**src/rtl/matrix_pkg.sv**
```systemverilog
// Shared constants, state encoding and entry slicing for the matrix result path.
package matrix_pkg;

    localparam int unsigned DIM       = 4;
    localparam int unsigned ENTRY_W   = 6;
    localparam int unsigned FIELD_W   = 3;
    localparam int unsigned N_ENTRIES = DIM * DIM;
    localparam int unsigned RESULT_W  = N_ENTRIES * ENTRY_W;
    localparam int unsigned IDX_W     = $clog2(N_ENTRIES);
    localparam int unsigned DIM_W     = $clog2(DIM);

    typedef enum logic [1:0] {
        IDLE   = 2'd0,
        STREAM = 2'd1,
        DONE   = 2'd2
    } stream_state_t;

    // Entry k is stored row-major starting at the MSB end of the packed word.
    function automatic logic [ENTRY_W-1:0] entry_of(input logic [RESULT_W-1:0] word,
                                                    input logic [IDX_W-1:0]    k);
        logic [RESULT_W-1:0] shifted;
        shifted = word >> ((N_ENTRIES - 1 - int'(k)) * ENTRY_W);
        return shifted[ENTRY_W-1:0];
    endfunction

endpackage

```
**src/rtl/result_entry_mux.sv**
```systemverilog
// Selects one entry of the captured result word and optionally sign-extends
// the adder result field for subtraction results.
module result_entry_mux
    import matrix_pkg::*;
(
    input  logic [RESULT_W-1:0] word,
    input  logic [IDX_W-1:0]    idx,
    input  logic                sub_mode,
    output logic [ENTRY_W-1:0]  data
);

    logic [ENTRY_W-1:0] raw;

    // Slice the addressed entry, then widen the low field's sign for subtraction.
    always_comb begin
        raw = entry_of(word, idx);
        if (sub_mode) begin
            data = {{(ENTRY_W - FIELD_W){raw[FIELD_W-1]}}, raw[FIELD_W-1:0]};
        end else begin
            data = raw;
        end
    end

endmodule

```
**src/rtl/mat_result_streamer.sv**
```systemverilog
// Captures the 4x4 matrix result on the rising edge of the upstream finish level
// and streams its 16 entries over a valid/ready interface with row/col/last tags.
module mat_result_streamer
    import matrix_pkg::*;
(
    input  logic                clk,
    input  logic                rst,
    input  logic [RESULT_W-1:0] mat_in,
    input  logic                res_valid,
    input  logic                sub_mode,
    output logic [ENTRY_W-1:0]  out_data,
    output logic [DIM_W-1:0]    out_row,
    output logic [DIM_W-1:0]    out_col,
    output logic                out_last,
    output logic                out_valid,
    input  logic                out_ready,
    output logic                busy,
    output logic                done
);

    localparam logic [IDX_W-1:0] LAST_IDX = IDX_W'(N_ENTRIES - 1);

    stream_state_t       state;
    logic                res_valid_q;
    logic                rise;
    logic [IDX_W-1:0]    count;
    logic [RESULT_W-1:0] cap_word;
    logic                cap_sub;
    logic [ENTRY_W-1:0]  mux_data;
    logic                at_last;

    assign rise    = res_valid & ~res_valid_q;
    assign at_last = (count == LAST_IDX);

    // Previous-cycle copy of the finish level, tracked in every state.
    always_ff @(posedge clk or negedge rst) begin
        if (!rst) begin
            res_valid_q <= 1'b0;
        end else begin
            res_valid_q <= res_valid;
        end
    end

    // Capture / stream / done sequencer with registered valid, busy and done.
    always_ff @(posedge clk or negedge rst) begin
        if (!rst) begin
            state     <= IDLE;
            count     <= '0;
            cap_word  <= '0;
            cap_sub   <= 1'b0;
            out_valid <= 1'b0;
            busy      <= 1'b0;
            done      <= 1'b0;
        end else begin
            case (state)
                IDLE: begin
                    done <= 1'b0;
                    if (rise) begin
                        cap_word  <= mat_in;
                        cap_sub   <= sub_mode;
                        count     <= '0;
                        out_valid <= 1'b1;
                        busy      <= 1'b1;
                        state     <= STREAM;
                    end
                end
                STREAM: begin
                    if (out_valid && out_ready) begin
                        count <= count + 1'b1;
                        if (at_last) begin
                            out_valid <= 1'b0;
                            done      <= 1'b1;
                            state     <= DONE;
                        end
                    end
                end
                DONE: begin
                    done  <= 1'b0;
                    busy  <= 1'b0;
                    state <= IDLE;
                end
                default: begin
                    out_valid <= 1'b0;
                    busy      <= 1'b0;
                    done      <= 1'b0;
                    state     <= IDLE;
                end
            endcase
        end
    end

    result_entry_mux u_mux (
        .word     (cap_word),
        .idx      (count),
        .sub_mode (cap_sub),
        .data     (mux_data)
    );

    // Entry payload and tags are only meaningful while an entry is presented.
    always_comb begin
        out_data = '0;
        out_row  = '0;
        out_col  = '0;
        out_last = 1'b0;
        if (out_valid) begin
            out_data = mux_data;
            out_row  = count[IDX_W-1 -: DIM_W];
            out_col  = count[DIM_W-1:0];
            out_last = at_last;
        end
    end

endmodule

```
**config.mk**
```make
export PLATFORM = asap7
export DESIGN_NAME = mat_result_streamer
export DESIGN_NICKNAME = d
export VERILOG_FILES = /design/src/rtl/matrix_pkg.sv /design/src/rtl/result_entry_mux.sv /design/src/rtl/mat_result_streamer.sv
export SDC_FILE = /design/constraint.sdc
export NUM_CORES = 1
export LEC_CHECK = 0
export BUFFER_PORTS_ARGS = -buffer_cell BUFx2_ASAP7_75t_R
export CAP_MARGIN = 20
export CORE_AREA = 0.8 0.8 15.8 16
export CORNER = TC
export DETAILED_ROUTE_END_ITERATION = 7
export DIE_AREA = 0 0 16.6 16.8
export PLACE_DENSITY = 0.75
export SETUP_SLACK_MARGIN = 30.0
export SLEW_MARGIN = 20
export SYNTH_ARGS = -nofsm -noshare
export SYNTH_HDL_FRONTEND = slang
export SYNTH_HIERARCHICAL = 1
export SYNTH_MINIMUM_KEEP_SIZE = 0
export SYNTH_SLANG_ARGS = --single-unit
```
**constraint.sdc**
```tcl
# times in ps, capacitances in fF
create_clock -name clk -period 410 [get_ports clk]
set_clock_uncertainty 10 [all_clocks]
set_input_delay 20.5 -clock clk [delete_from_list [all_inputs] [get_ports clk]]
set_output_delay 20.5 -clock clk [all_outputs]
set_load 1 [all_outputs]
```
### After elaboration in Yosys (flattened, before gate mapping)

Cells that the tools add are included.
W data, S select, Z words.

* add/sub/neg operators: 2
* multipliers: 1
* equal/unequal tests: 6
* shift-type cells: 1
* mux-type cells: 20
* bitwise operators: 4
* reduce and logical (&&, ||, !) cells: 9

Operator list (number)
* $shr A96 B32 Y6: 1
* $mul A32 B2 Y31 const B: 1
* $mux W6: 2
* $mux W2: 5
* $mux W4: 2
* $pmux W4 S2: 1
* $mux W1: 7
* $ne A2 B2 Y1 const B: 3
* $reduce_and A2 Y1: 3
* $reduce_and A3 Y1: 2
* $sub A4 B4 Y5 const A: 1
* $add A4 B1 Y4 const B: 1
* $eq A4 B4 Y1 const B: 1
* $pmux W2 S2: 1
* $reduce_and A4 Y1: 1
* $not A1 Y1: 3
* $pmux W1 S3: 1
* $eq A2 B1 Y1 const B: 1
* $eq A2 B2 Y1 const B: 1
* $logic_not A2 Y1: 1
* $pmux W1 S2: 1
* $reduce_bool A2 Y1: 1
* $and A1 B1 Y1: 1
* $logic_and A1 B1 Y1: 1

* bits in registers: 107
* input port bits: 101
* output and inout bits: 14
* word-level logic and storage cells: 51

### Longest topological paths before layout

Gate-level depths: netlist of run 1.

* word-level depth: 5
* depth in mapped cells: 14
* gate-level depth less buffers: 9

### By module

The synthesis of run 1 kept the hierarchy.

Modules (own cells, without submodules)
* mat_result_streamer: times used 1, cells each 470, area each 69.036 um^2, sequential area each 40.562 um^2
* result_entry_mux: times used 1, cells each 497, area each 49.310 um^2, sequential area each 0.000 um^2

### Worst setup path before layout of run 1

Ideal clock, no wire load.

* kind: register -> output
* start point: register count[1]
* end point: output port out_data[0]
* data arrival time: 382.5 ps
* data required time: 379.5 ps
* path slack: -3.0 ps
* stages on the path, launching flop included: 15
* buffers on the path: 5
* cells stage by stage: DFFASRHQNx1 > BUFx2 > INVx2 > BUFx6f > BUFx12f > BUFx3 > BUFx2 > NAND2x1 > OA211x2 > AO221x1 > OA211x2 > OR3x1 > NAND2x1 > OA22x2 > AND2x2

* longest elaborated chain between the ends: 5

RTL lines
* start, declared: line mat_result_streamer.sv:26 `logic [IDX_W-1:0] count;`
* start signal, assigned: line mat_result_streamer.sv:69 `count <= count + 1'b1;`
* $sub A4 B4 Y5: line matrix_pkg.sv:22 `shifted = word >> ((N_ENTRIES - 1 - int'(k)) * ENTRY_W);`
* $mul A32 B2 Y31: line matrix_pkg.sv:22
* $shr A96 B32 Y6: line matrix_pkg.sv:22
* $mux W6: line result_entry_mux.sv:17 `if (sub_mode) begin`
* net mux_data[0]: line mat_result_streamer.sv:29 `logic [ENTRY_W-1:0] mux_data;`
* $mux W6: line mat_result_streamer.sv:105 `if (out_valid) begin`
* end, declared: line mat_result_streamer.sv:11 `output logic [ENTRY_W-1:0] out_data,`

The timed path passes the listed nets, and every way through them passes these cells.

### Worst setup path in the final report of run 1

* start point: register count[1]
* end point: output port out_data[3]

Same word-level chain as after synthesis.

==> results of run 1 <==
==> how the worst max path moves through the flow <==
| stage | from | to | slack (ps) | cells past startpoint |
|---|---|---|---|---|
| 2_1_floorplan | count[1] | out_data[5] | 13 | 13 |
| 3_3_place_gp | count[1] | out_data[3] | -5 | 11 |
| 6_report | count[1] | out_data[3] | -83 | 11 |
| 3_5_place_dp | count[1] | out_data[5] | -8 | 12 |
| 4_1_cts | count[1] | out_data[5] | -82 | 11 |
| 5_1_grt | count[1] | out_data[1] | -96 | 12 |
==> final cells by class <==
type | count | area [sq um]
Tap cell | 112 | 3.27
Inverter | 124 | 5.63
Multi-Input combinational cell | 655 | 65.4
Sequential cell | 107 | 40.6
Clock inverter | 3 | 0.277
Fill cell | 1162 | 73.7
Tie cell | 107 | 4.68
Timing Repair Buffer | 386 | 31.3
Clock buffer | 12 | 1.27
==> flip-flops by register name, indices dropped and copies added, names as in the netlist <==
signal and flops:
done 1, cap_sub 1, state 2, out_valid 1
busy 1, cap_word 96, res_valid_q 1, count 4
==> metal layers <==
layer  share of wire [%]  vias up  global-route usage [%]
M1                     -     4037                       -
M5                   2.1        0                    2.60
M7                     0        -                       0
M6                     0        0                       0
M4                    11       79                    2.01
M3                    50      798                    26.3
M2                    37     5644                    31.7
==> where the power goes <==
group | switching (mW) | internal, mW
clock | 0.102 | 0.0590
sequential | 0.0466 | 0.486
combinational | 0.888 | 1.04
==> timing repair <==
action,CTS,global route
setup buffers,1,2
pin swaps,2,2
setup endpoints to repair,6,6
resized for setup,17,11
gates cloned,2,3
hold buffers,204,1
endpoints found under the hold margin,152,1
==> metrics by stage <==
| stage | cell area [sq um] | power, mW |
|---|---|---|
| 2_1_floorplan | 123 | 2.09 |
| 3_3_place_gp | 134 | 2.34 |
| 3_5_place_dp | 134 | 2.35 |
| 4_1_cts | 151 | 2.57 |
| 5_1_grt | 152 | 2.71 |
| 6_report | 152 | 2.62 |
==> worst max-delay path: stages, from the launching register on <==
cell	delay, ps
DFFASRHQNx1	71
INVx3	26
BUFx4f	40
OR2x2	34
OA211x2	36
AO221x1	31
OA21x2	18
OR3x1	27
OA211x2	35
AO32x1	28
AND2x2	20
BUFx3	18
==> cells by family (layout without fill, tap and decap cells) <==
family,Yosys count,after routing,synth area share (%)
other cells,1,107,0.0370
compound gates,364,364,32.8
xor+xnor,3,3,0.407
buf+inv,204,525,10.7
flops,107,107,34.3
simple gates,288,288,21.8
==> cell usage in the layout (no fill, tap or decap), types with 3 or more instances in the layout <==
cell type | Yosys | final
INVx2 | 4 | 3
AOI21x1 | 4 | 4
AND2x2 | 162 | 161
BUFx4f | 0 | 3
OR2x2 | 47 | 47
AND3x1 | 15 | 14
OA31x2 | 4 | 4
OA211x2 | 95 | 95
BUFx6f | 3 | 20
INVx1 | 119 | 118
NOR2x1 | 5 | 4
AND4x1 | 4 | 4
AO21x1 | 164 | 163
OR4x1 | 6 | 6
NAND2x1 | 16 | 14
AO221x1 | 25 | 25
OA21x2 | 27 | 27
OR3x1 | 26 | 26
INVx3 | 1 | 3
AND2x4 | 2 | 3
BUFx2 | 50 | 319
BUFx3 | 23 | 41
BUFx12f | 4 | 3
AOI211x1 | 3 | 3
TIEHIx1 | 1 | 107
AO211x2 | 3 | 3
BUFx4 | 0 | 9
OAI21x1 | 10 | 10
AO21x2 | 20 | 21
DFFASRHQNx1 | 107 | 107
==> impl_metrics.csv, run 1 <==
group,metric,value,unit
status,status,"complete, but fails checks",
status,violations,"negative setup slack",
critical_path,worstPathArrival,463,ps
synth,avgSynthCellArea,0.122,sq um
cells_and_area,utilization,67.4,%
cts,cts_buffers,9,
synth,synth_cell_types,41,
synth,ys.flop_type,"DFFASRHQNx1",
synth,syn_area,118,sq um
critical_path,worst_setup_path_end_kind,"primary output",
placement,dp_cells,1276,
floorplan,initial_core_util,52.3,%
placement,port_buffers,114,
cts,cts_root_buffer,"BUFx4",
critical_path,critPathLaunchType,"register",
power,peakVddDrop,5.59,mV
detailed_routing,route.m3.wl,1480,um
sta,worst_pin_slew,182,ps
hold_path,hold_class,"input port to asynchronous set/reset pin",
sta,rsz0062_at_grt,"yes",
synth,yosysTopAreaCell,"DFFASRHQNx1",
floorplan,die_w,16.6,um
detailed_routing,first_pass_iters,5,
cts,htree_levels,3,
detailed_routing,via_per_inst,7.01,
synth,ys_seq_elements,107,
floorplan,fp.dieH,16.8,um
synth,ys_seq_area_share,34.3,%
global_routing,gr-total-overflow,0,
sta,max_slew_margin,43.2,%
synth,ys.warnings.count,33,
sta,fmax,2.03,GHz
global_routing,grt_usage,12.8,%
global_routing,grt_pass1_wl,4710,um
cts,cts.sinks,107,
sta,fin_ws,-83.0,ps
sta,finalMaxSlewViolations,0,
floorplan,io_pins,115,
critical_path,reg2reg_setup_slack,108,ps
detailed_routing,drt_iter0_drc,343,
detailed_routing,routed_wl,2980,um
placement,place_ws,-7.96,ps
cts,insertion_delay,69,ps
detailed_routing,m2Wirelength,1100,um
detailed_routing,detail_route.wl_per_cell,1.98,um
sta,setup-tns-final,-442,ps
cts,cts_tree,"built",
cells_and_area,layout-drive-gt1-share,56.2,%
critical_path,cp_data_required_time,380,ps
cells_and_area,antenna_cells,0,
power,p_per_area,17200,nW/um^2
global_routing,grt_max_degree,99,
cells_and_area,areaGrowthSynthToFinish,28.8,%
critical_path,worstReg2RegStart,"state[1]",
cts,clock_path_buffers,2,
cells_and_area,instances_no_fill,1506,
synth,synth_common_cells,"AO21x1 (164), AND2x2 (162), INVx1 (119), DFFASRHQNx1 (107), OA211x2 (95)",
synth,synthArstFlopShare,100,%
placement,dpl.hpwl,1960,um
cts,clk_pin_slew,32,ps
synth,netlist.area_leader.share,34.3,%
sta,setup_viol,6,
floorplan,core.rowCount,56,
power,power_leakage,123,nW
critical_path,critical_path_class,"register to primary output",
critical_path,critPathMaxFanout,36,
flow_run,cap_violations,0,
cells_and_area,nNetsFinal,1491,
critical_path,reg2reg_to,"cap_word[41]",
sta,hold_violations,0,
floorplan,core_area,226,sq um
sta,hold_slack,4.31,ps
sta,finalCriticalPeriod,493,ps
detailed_routing,via_count,10600,
synth,yosysMostFrequentCell,"AO21x1",
placement,gp_congestion,0.610,
global_routing,grt_pass1_vias,9683,
floorplan,die_area,279,sq um
sta,fin_crit_sh,120,%
detailed_routing,remaining_drc_errors,0,
synth,synth_area_leaders,"DFFASRHQNx1 (34%), AO21x1 (12%), AND2x2 (12%), OA211x2 (9.4%), INVx1 (4.4%)",
detailed_routing,wl_m4,336,um
critical_path,ff2ff_path_depth,3,
synth,synthCells,967,
detailed_routing,postRouteAntennaNets,0,
Power figures use the tool's default switching activity.
==> inputs of run 2 (changes only) <==
--- a/config.mk
+++ b/config.mk
@@ -7,11 +7,11 @@
 export LEC_CHECK = 0
 export BUFFER_PORTS_ARGS = -buffer_cell BUFx2_ASAP7_75t_R
 export CAP_MARGIN = 20
-export CORE_AREA = 0.8 0.8 15.8 16
+export CORE_AREA = 0.8 0.8 15 15.2
 export CORNER = TC
 export DETAILED_ROUTE_END_ITERATION = 7
-export DIE_AREA = 0 0 16.6 16.8
-export PLACE_DENSITY = 0.75
+export DIE_AREA = 0 0 15.8 16
+export PLACE_DENSITY = 0.79
 export SETUP_SLACK_MARGIN = 30.0
 export SLEW_MARGIN = 20
 export SYNTH_ARGS = -nofsm -noshare
==> constraint.sdc (replaced) <==
# times in ps, capacitances in fF
create_clock -name clk -period 600 [get_ports clk]
set_clock_uncertainty 10 [all_clocks]
set_input_delay 30 -clock clk [delete_from_list [all_inputs] [get_ports clk]]
set_output_delay 30 -clock clk [all_outputs]
set_load 1 [all_outputs]
==> run 2 against run 1 <==
The flow now finishes without violations. Critical path depth is the same. Design area shrank 4.1%. Wire length shrank 6.3%. Highest routed layer unchanged. Setup slack gained 110 ps. Global-route usage grew 0.28 points. Critical endpoint unchanged. Largest cell class unchanged. Sequential power shrank 31%. Die area shrank 9.4%. Clock-buffer cell count shrank 1. Worst hold slack lost 0.50 ps. Non-clock buffer count shrank 52. Critical path type unchanged.
==> impl_metrics.csv, run 2 (same netlist as run 1, synthesis figures left out) <==
group,metric,value,unit
status,status,"finished, final reports clean",
detailed_routing,remaining_drc_errors,0,
critical_path,reg2reg_setup_slack,261,ps
cells_and_area,layout-drive-gt1-share,54.1,%
hold_path,hold_class,"input port to register",
floorplan,core_area,202,sq um
cells_and_area,instances_no_fill,1449,
flow_run,cap_violations,0,
critical_path,worstPathArrival,536,ps
critical_path,reg2reg_to,"cap_word[84]",
placement,detailed_place.area,129,sq um
cts,cts_buffers,9,
hold_path,whs_endpoint,"cap_word[56]",
global_routing,grt_pass1_wl,4390,um
critical_path,critPathLaunchType,"register",
cts,cts.sinks,107,
placement,dpl.hpwl,1800,um
floorplan,fp.dieH,16,um
cts,insertion_delay,70,ps
sta,rsz0062_at_grt,"yes",
power,peakVddDrop,4.31,mV
detailed_routing,via_per_inst,7.13,
floorplan,core.rowCount,53,
power,power_leakage,113,nW
sta,hold_violations,0,
cells_and_area,largest_reg_flops,96,
placement,gp_congestion,0.567,
critical_path,critical_path_class,"register to primary output",
sta,setup_viol,0,
sta,setup-tns-final,0,ps
sta,finalCriticalPeriod,576,ps
hold_path,min_path_cells,4,
sta,fin_ws,23.6,ps
sta,fin_crit_sh,96.1,%
sta,hold_slack,3.81,ps
cts,clock_path_buffers,2,
cts,htree_levels,3,
power,p_per_area,11500,nW/um^2
cells_and_area,utilization,72.2,%
floorplan,die_area,253,sq um
detailed_routing,routed_wl,2790,um
floorplan,io_pins,115,
cells_and_area,top_regs,"cap_word x96, count x4, state x2",
placement,port_buffers,114,
floorplan,initial_core_util,58.5,%
cts,cts_tree,"built",
floorplan,die_w,15.8,um
detailed_routing,detail_route.wl_per_cell,1.92,um
cells_and_area,fin_area,146,sq um
critical_path,ff2ff_path_depth,4,
cells_and_area,areaGrowthSynthToFinish,23.6,%
global_routing,grt_pass1_vias,9323,
cells_and_area,layout_commonest_cell,"BUFx2",
sta,worst_pin_slew,282,ps
global_routing,gr-total-overflow,0,
cells_and_area,final_cell_mix,"BUFx2 (315), AO21x1 (164), AND2x2 (162)",
cells_and_area,regMostFlops,"cap_word",
global_routing,grt_max_degree,99,
placement,dp_cells,1228,
detailed_routing,via_count,10300,
critical_path,cp_data_required_time,560,ps
sta,finalMaxSlewViolations,0,
placement,place_ws,81.9,ps
cells_and_area,fill_cells,984,
cells_and_area,antenna_cells,0,
cts,cts_root_buffer,"BUFx4",
critical_path,critPathMaxFanout,74,
detailed_routing,first_pass_iters,4,
cts,clk_pin_slew,32,ps
power,p_total,1.68,mW
hold_path,min-delay-start,"mat_in[56]",
sta,fmax,1.73,GHz
cells_and_area,nNetsFinal,1439,
sta,max_slew_margin,11.9,%
critical_path,worst_setup_path_end_kind,"primary output",
global_routing,grt_usage,13.1,%
detailed_routing,postRouteAntennaNets,0,
critical_path,worstReg2RegStart,"state[0]",
detailed_routing,drt_iter0_drc,375,
[run 2: worst max-delay path by stage]
stage	startpoint	to	slack (ps)
after floorplan	count[1]	out_data[0]	177
after global placement	count[0]	out_data[3]	87
after detailed placement	count[0]	out_data[3]	82
after CTS	count[0]	out_data[3]	37
after global routing	count[2]	out_data[3]	26
final	count[0]	out_data[3]	24
[run 2: power by group]
| group | switching (mW) | internal, mW | total (mW) | leakage (nW) |
|---|---|---|---|---|
| clock network | 0.0758 | 0.0452 | 0.121 | 2.25 |
| logic | 0.570 | 0.626 | 1.20 | 93.2 |
| registers | 0.0336 | 0.332 | 0.366 | 18.0 |
[run 2: what timing repair did]
action,4_1_cts,5_1_grt
hold buffers,186,16
setup buffers,3,0
pin swaps,1,0
resized for setup,2,4
gates cloned,0,0
setup endpoints to repair,5,4
hold endpoints to repair,155,16
[run 2: layout make-up]
type,count,area (sq um),area share (%)
tie cells,107,4.68,3.20
repair buffers,334,25.0,17.1
well taps,106,3.09,2.11
clock buffers,11,1.30,0.887
flip-flops and latches,107,40.6,27.7
inverters,124,5.53,3.78
multi-input cells,655,65.1,44.5
clock inverters,5,0.933,0.638
[run 2: routing by layer]
metal  vias to the layer above  wire length, um  global-route usage, %
M7                           -                0                      0
M6                           0                0                      0
M5                           0               54                   2.52
M4                          74              329                   2.41
M3                         767             1400                   26.7
M2                        5563             1010                   32.4
M1                        3934                -                      -
[run 2: critical path, stage by stage (launching register included)]
cell,delay [ps]
DFFASRHQNx1,73
INVx3,30
INVx2,25
BUFx10,36
OA211x2,65
OR4x1,38
AND4x1,18
OR5x1,48
OA31x2,37
AO32x1,32
AND2x2,20
BUFx2,20
==> inputs of run 3 (changes only) <==
--- a/config.mk
+++ b/config.mk
@@ -5,13 +5,13 @@
 export SDC_FILE = /design/constraint.sdc
 export NUM_CORES = 1
 export LEC_CHECK = 0
-export BUFFER_PORTS_ARGS = -buffer_cell BUFx2_ASAP7_75t_R
 export CAP_MARGIN = 20
 export CORE_AREA = 0.8 0.8 15 15.2
 export CORNER = TC
 export DETAILED_ROUTE_END_ITERATION = 7
 export DIE_AREA = 0 0 15.8 16
-export PLACE_DENSITY = 0.79
+export DONT_BUFFER_PORTS = 1
+export PLACE_DENSITY = 0.74
 export SETUP_SLACK_MARGIN = 30.0
 export SLEW_MARGIN = 20
 export SYNTH_ARGS = -nofsm -noshare
==> run 3 against run 2 <==
Via count down 0.81%. Critical endpoint unchanged. Sequential cell count stayed put. Global-route usage about the same. Register-to-register slack gained 4 ps. Setup slack better by 13 ps. Clock power shrank 9.9%. Non-clock buffer count is 27 lower. Highest routed layer unchanged. Wire length rose by 1.0%.
==> impl_metrics.csv, run 3 (same netlist as run 1, synthesis figures left out) <==
group,metric,value,unit
cells_and_area,layout_commonest_cell,"BUFx2",
power,p_per_area,12000,nW/um^2
floorplan,core.rowCount,53,
flow_run,cap_violations,0,
floorplan,initial_core_util,58.5,%
global_routing,gr-total-overflow,0,
floorplan,io_pins,115,
critical_path,critPathLaunchType,"register",
sta,worst_pin_slew,300,ps
cells_and_area,layout-drive-gt1-share,53.1,%
global_routing,grt_pass1_wl,4380,um
cells_and_area,nNetsFinal,1413,
placement,gp_congestion,0.572,
floorplan,core_area,202,sq um
detailed_routing,drt_iter0_drc,378,
detailed_routing,detail_route.wl_per_cell,1.98,um
detailed_routing,first_pass_iters,4,
cells_and_area,largest_reg_flops,96,
cts,cts_root_buffer,"BUFx4",
detailed_routing,remaining_drc_errors,0,
cells_and_area,antenna_cells,0,
placement,place_ws,90.8,ps
critical_path,worst_setup_path_end_kind,"primary output",
power,peakVddDrop,4.06,mV
sta,finalCriticalPeriod,563,ps
global_routing,grt_max_degree,108,
global_routing,grt_pass1_vias,9134,
cells_and_area,top_regs,"cap_word x96, count x4, state x2",
sta,setup-tns-final,0,ps
cells_and_area,regMostFlops,"cap_word",
power,power_leakage,117,nW
global_routing,grt_usage,13.1,%
floorplan,die_w,15.8,um
sta,fin_crit_sh,93.9,%
placement,dpl.hpwl,1790,um
cts,clock_path_buffers,2,
cts,insertion_delay,69,ps
power,p_total,1.72,mW
detailed_routing,via_per_inst,7.21,
cts,htree_levels,3,
cells_and_area,areaGrowthSynthToFinish,21.3,%
detailed_routing,routed_wl,2820,um
sta,fin_ws,36.7,ps
critical_path,critPathMaxFanout,67,
cts,cts.sinks,107,
status,status,"finished, final reports clean",
sta,hold_violations,0,
cts,cts_buffers,9,
floorplan,die_area,253,sq um
sta,finalMaxSlewViolations,0,
critical_path,worstPathArrival,523,ps
cts,cts_tree,"built",
cts,clk_pin_slew,33,ps
critical_path,critical_path_class,"register to primary output",
hold_path,hold_class,"input port to register",
sta,max_slew_margin,6.26,%
sta,setup_viol,0,
detailed_routing,postRouteAntennaNets,0,
detailed_routing,via_count,10300,
placement,port_buffers,0,
sta,rsz0062_at_grt,"no",
critical_path,cp_data_required_time,560,ps
floorplan,fp.dieH,16,um
cells_and_area,final_cell_mix,"BUFx2 (290), AO21x1 (163), AND2x2 (162)",
sta,fmax,1.78,GHz
run 3: cell types whose count changed in the layout (fill, tap and decap cells not counted), sizes merged:
cell / change
BUF: -26
CKINVDC: -2
INV: +1
run 3: per-layer routing:
metal	track usage, %	routed length [um]	vias to the layer above
M1	-	-	3881
M2	32.6	1020	5515
M3	26.2	1410	777
M4	2.57	327	81
M5	2.84	67	0
M6	0	0	0
M7	0	0	-
run 3: repair_timing:
item | CTS | global route
pin swaps | 0 | 0
endpoints found under the hold margin | 207 | 37
setup endpoints to repair | 5 | 6
hold buffers | 227 | 63
gates cloned | 0 | 1
setup buffers | 3 | 1
run 3: report_power, final:
part / switching (mW) / internal, mW / total [mW]
Sequential: 0.0347 / 0.333 / 0.367
Combinational: 0.586 / 0.662 / 1.25
Clock: 0.0704 / 0.0391 / 0.109
Total: 0.691 / 1.03 / 1.72
run 3: area by class of cell:
class / count / area [sq um]
clock buffers: 12 / 1.24
clock inverters: 3 / 0.292
fillers: 1070 / 58.9
inverters: 124 / 5.53
multi-input cells: 655 / 65.1
flip-flops and latches: 107 / 40.6
well taps: 106 / 3.09
tie cells: 107 / 4.68
repair buffers: 307 / 23.0
repair inverters: 1 / 0.0437
run 3: critical path, stage by stage (launching register included):
cell and delay (ps):
DFFASRHQNx1 79, INVx3 28, INVx3 28, BUFx6f 38, OA211x2 49, AO221x1 30
OA211x2 35, OR5x1 48, OA31x2 34, AO32x1 34, AND2x2 23
run 3: final timing paths:
kind,depth (start not counted),endpoint,slack [ps],from
hold reg to reg,2,cap_word[1],61,cap_word[1]
min in group asynchronous,4,state[0],3,rst
setup / recovery,10,out_data[3],37,count[1]
hold / removal,4,count[3],2,out_ready
max in group asynchronous,4,cap_word[35],473,rst
setup reg to reg,6,cap_word[57],265,state[0]
run 3: metrics by stage:
| stage | cells | util [%] | hold slack, ps | cell area, sq um |
|---|---|---|---|---|
| CTS | 1357 | 68.6 | -55.3 | 139 |
| finish | 1422 | 70.9 | 2.20 | 144 |
| floorplan | 1073 | - | -1.16 | 123 |
| global route | 1422 | 70.9 | -0.191 | 144 |
| detailed placement | 1112 | 59.4 | 1.17 | 120 |
| global placement | 1112 | 59.4 | 2.15 | 120 |
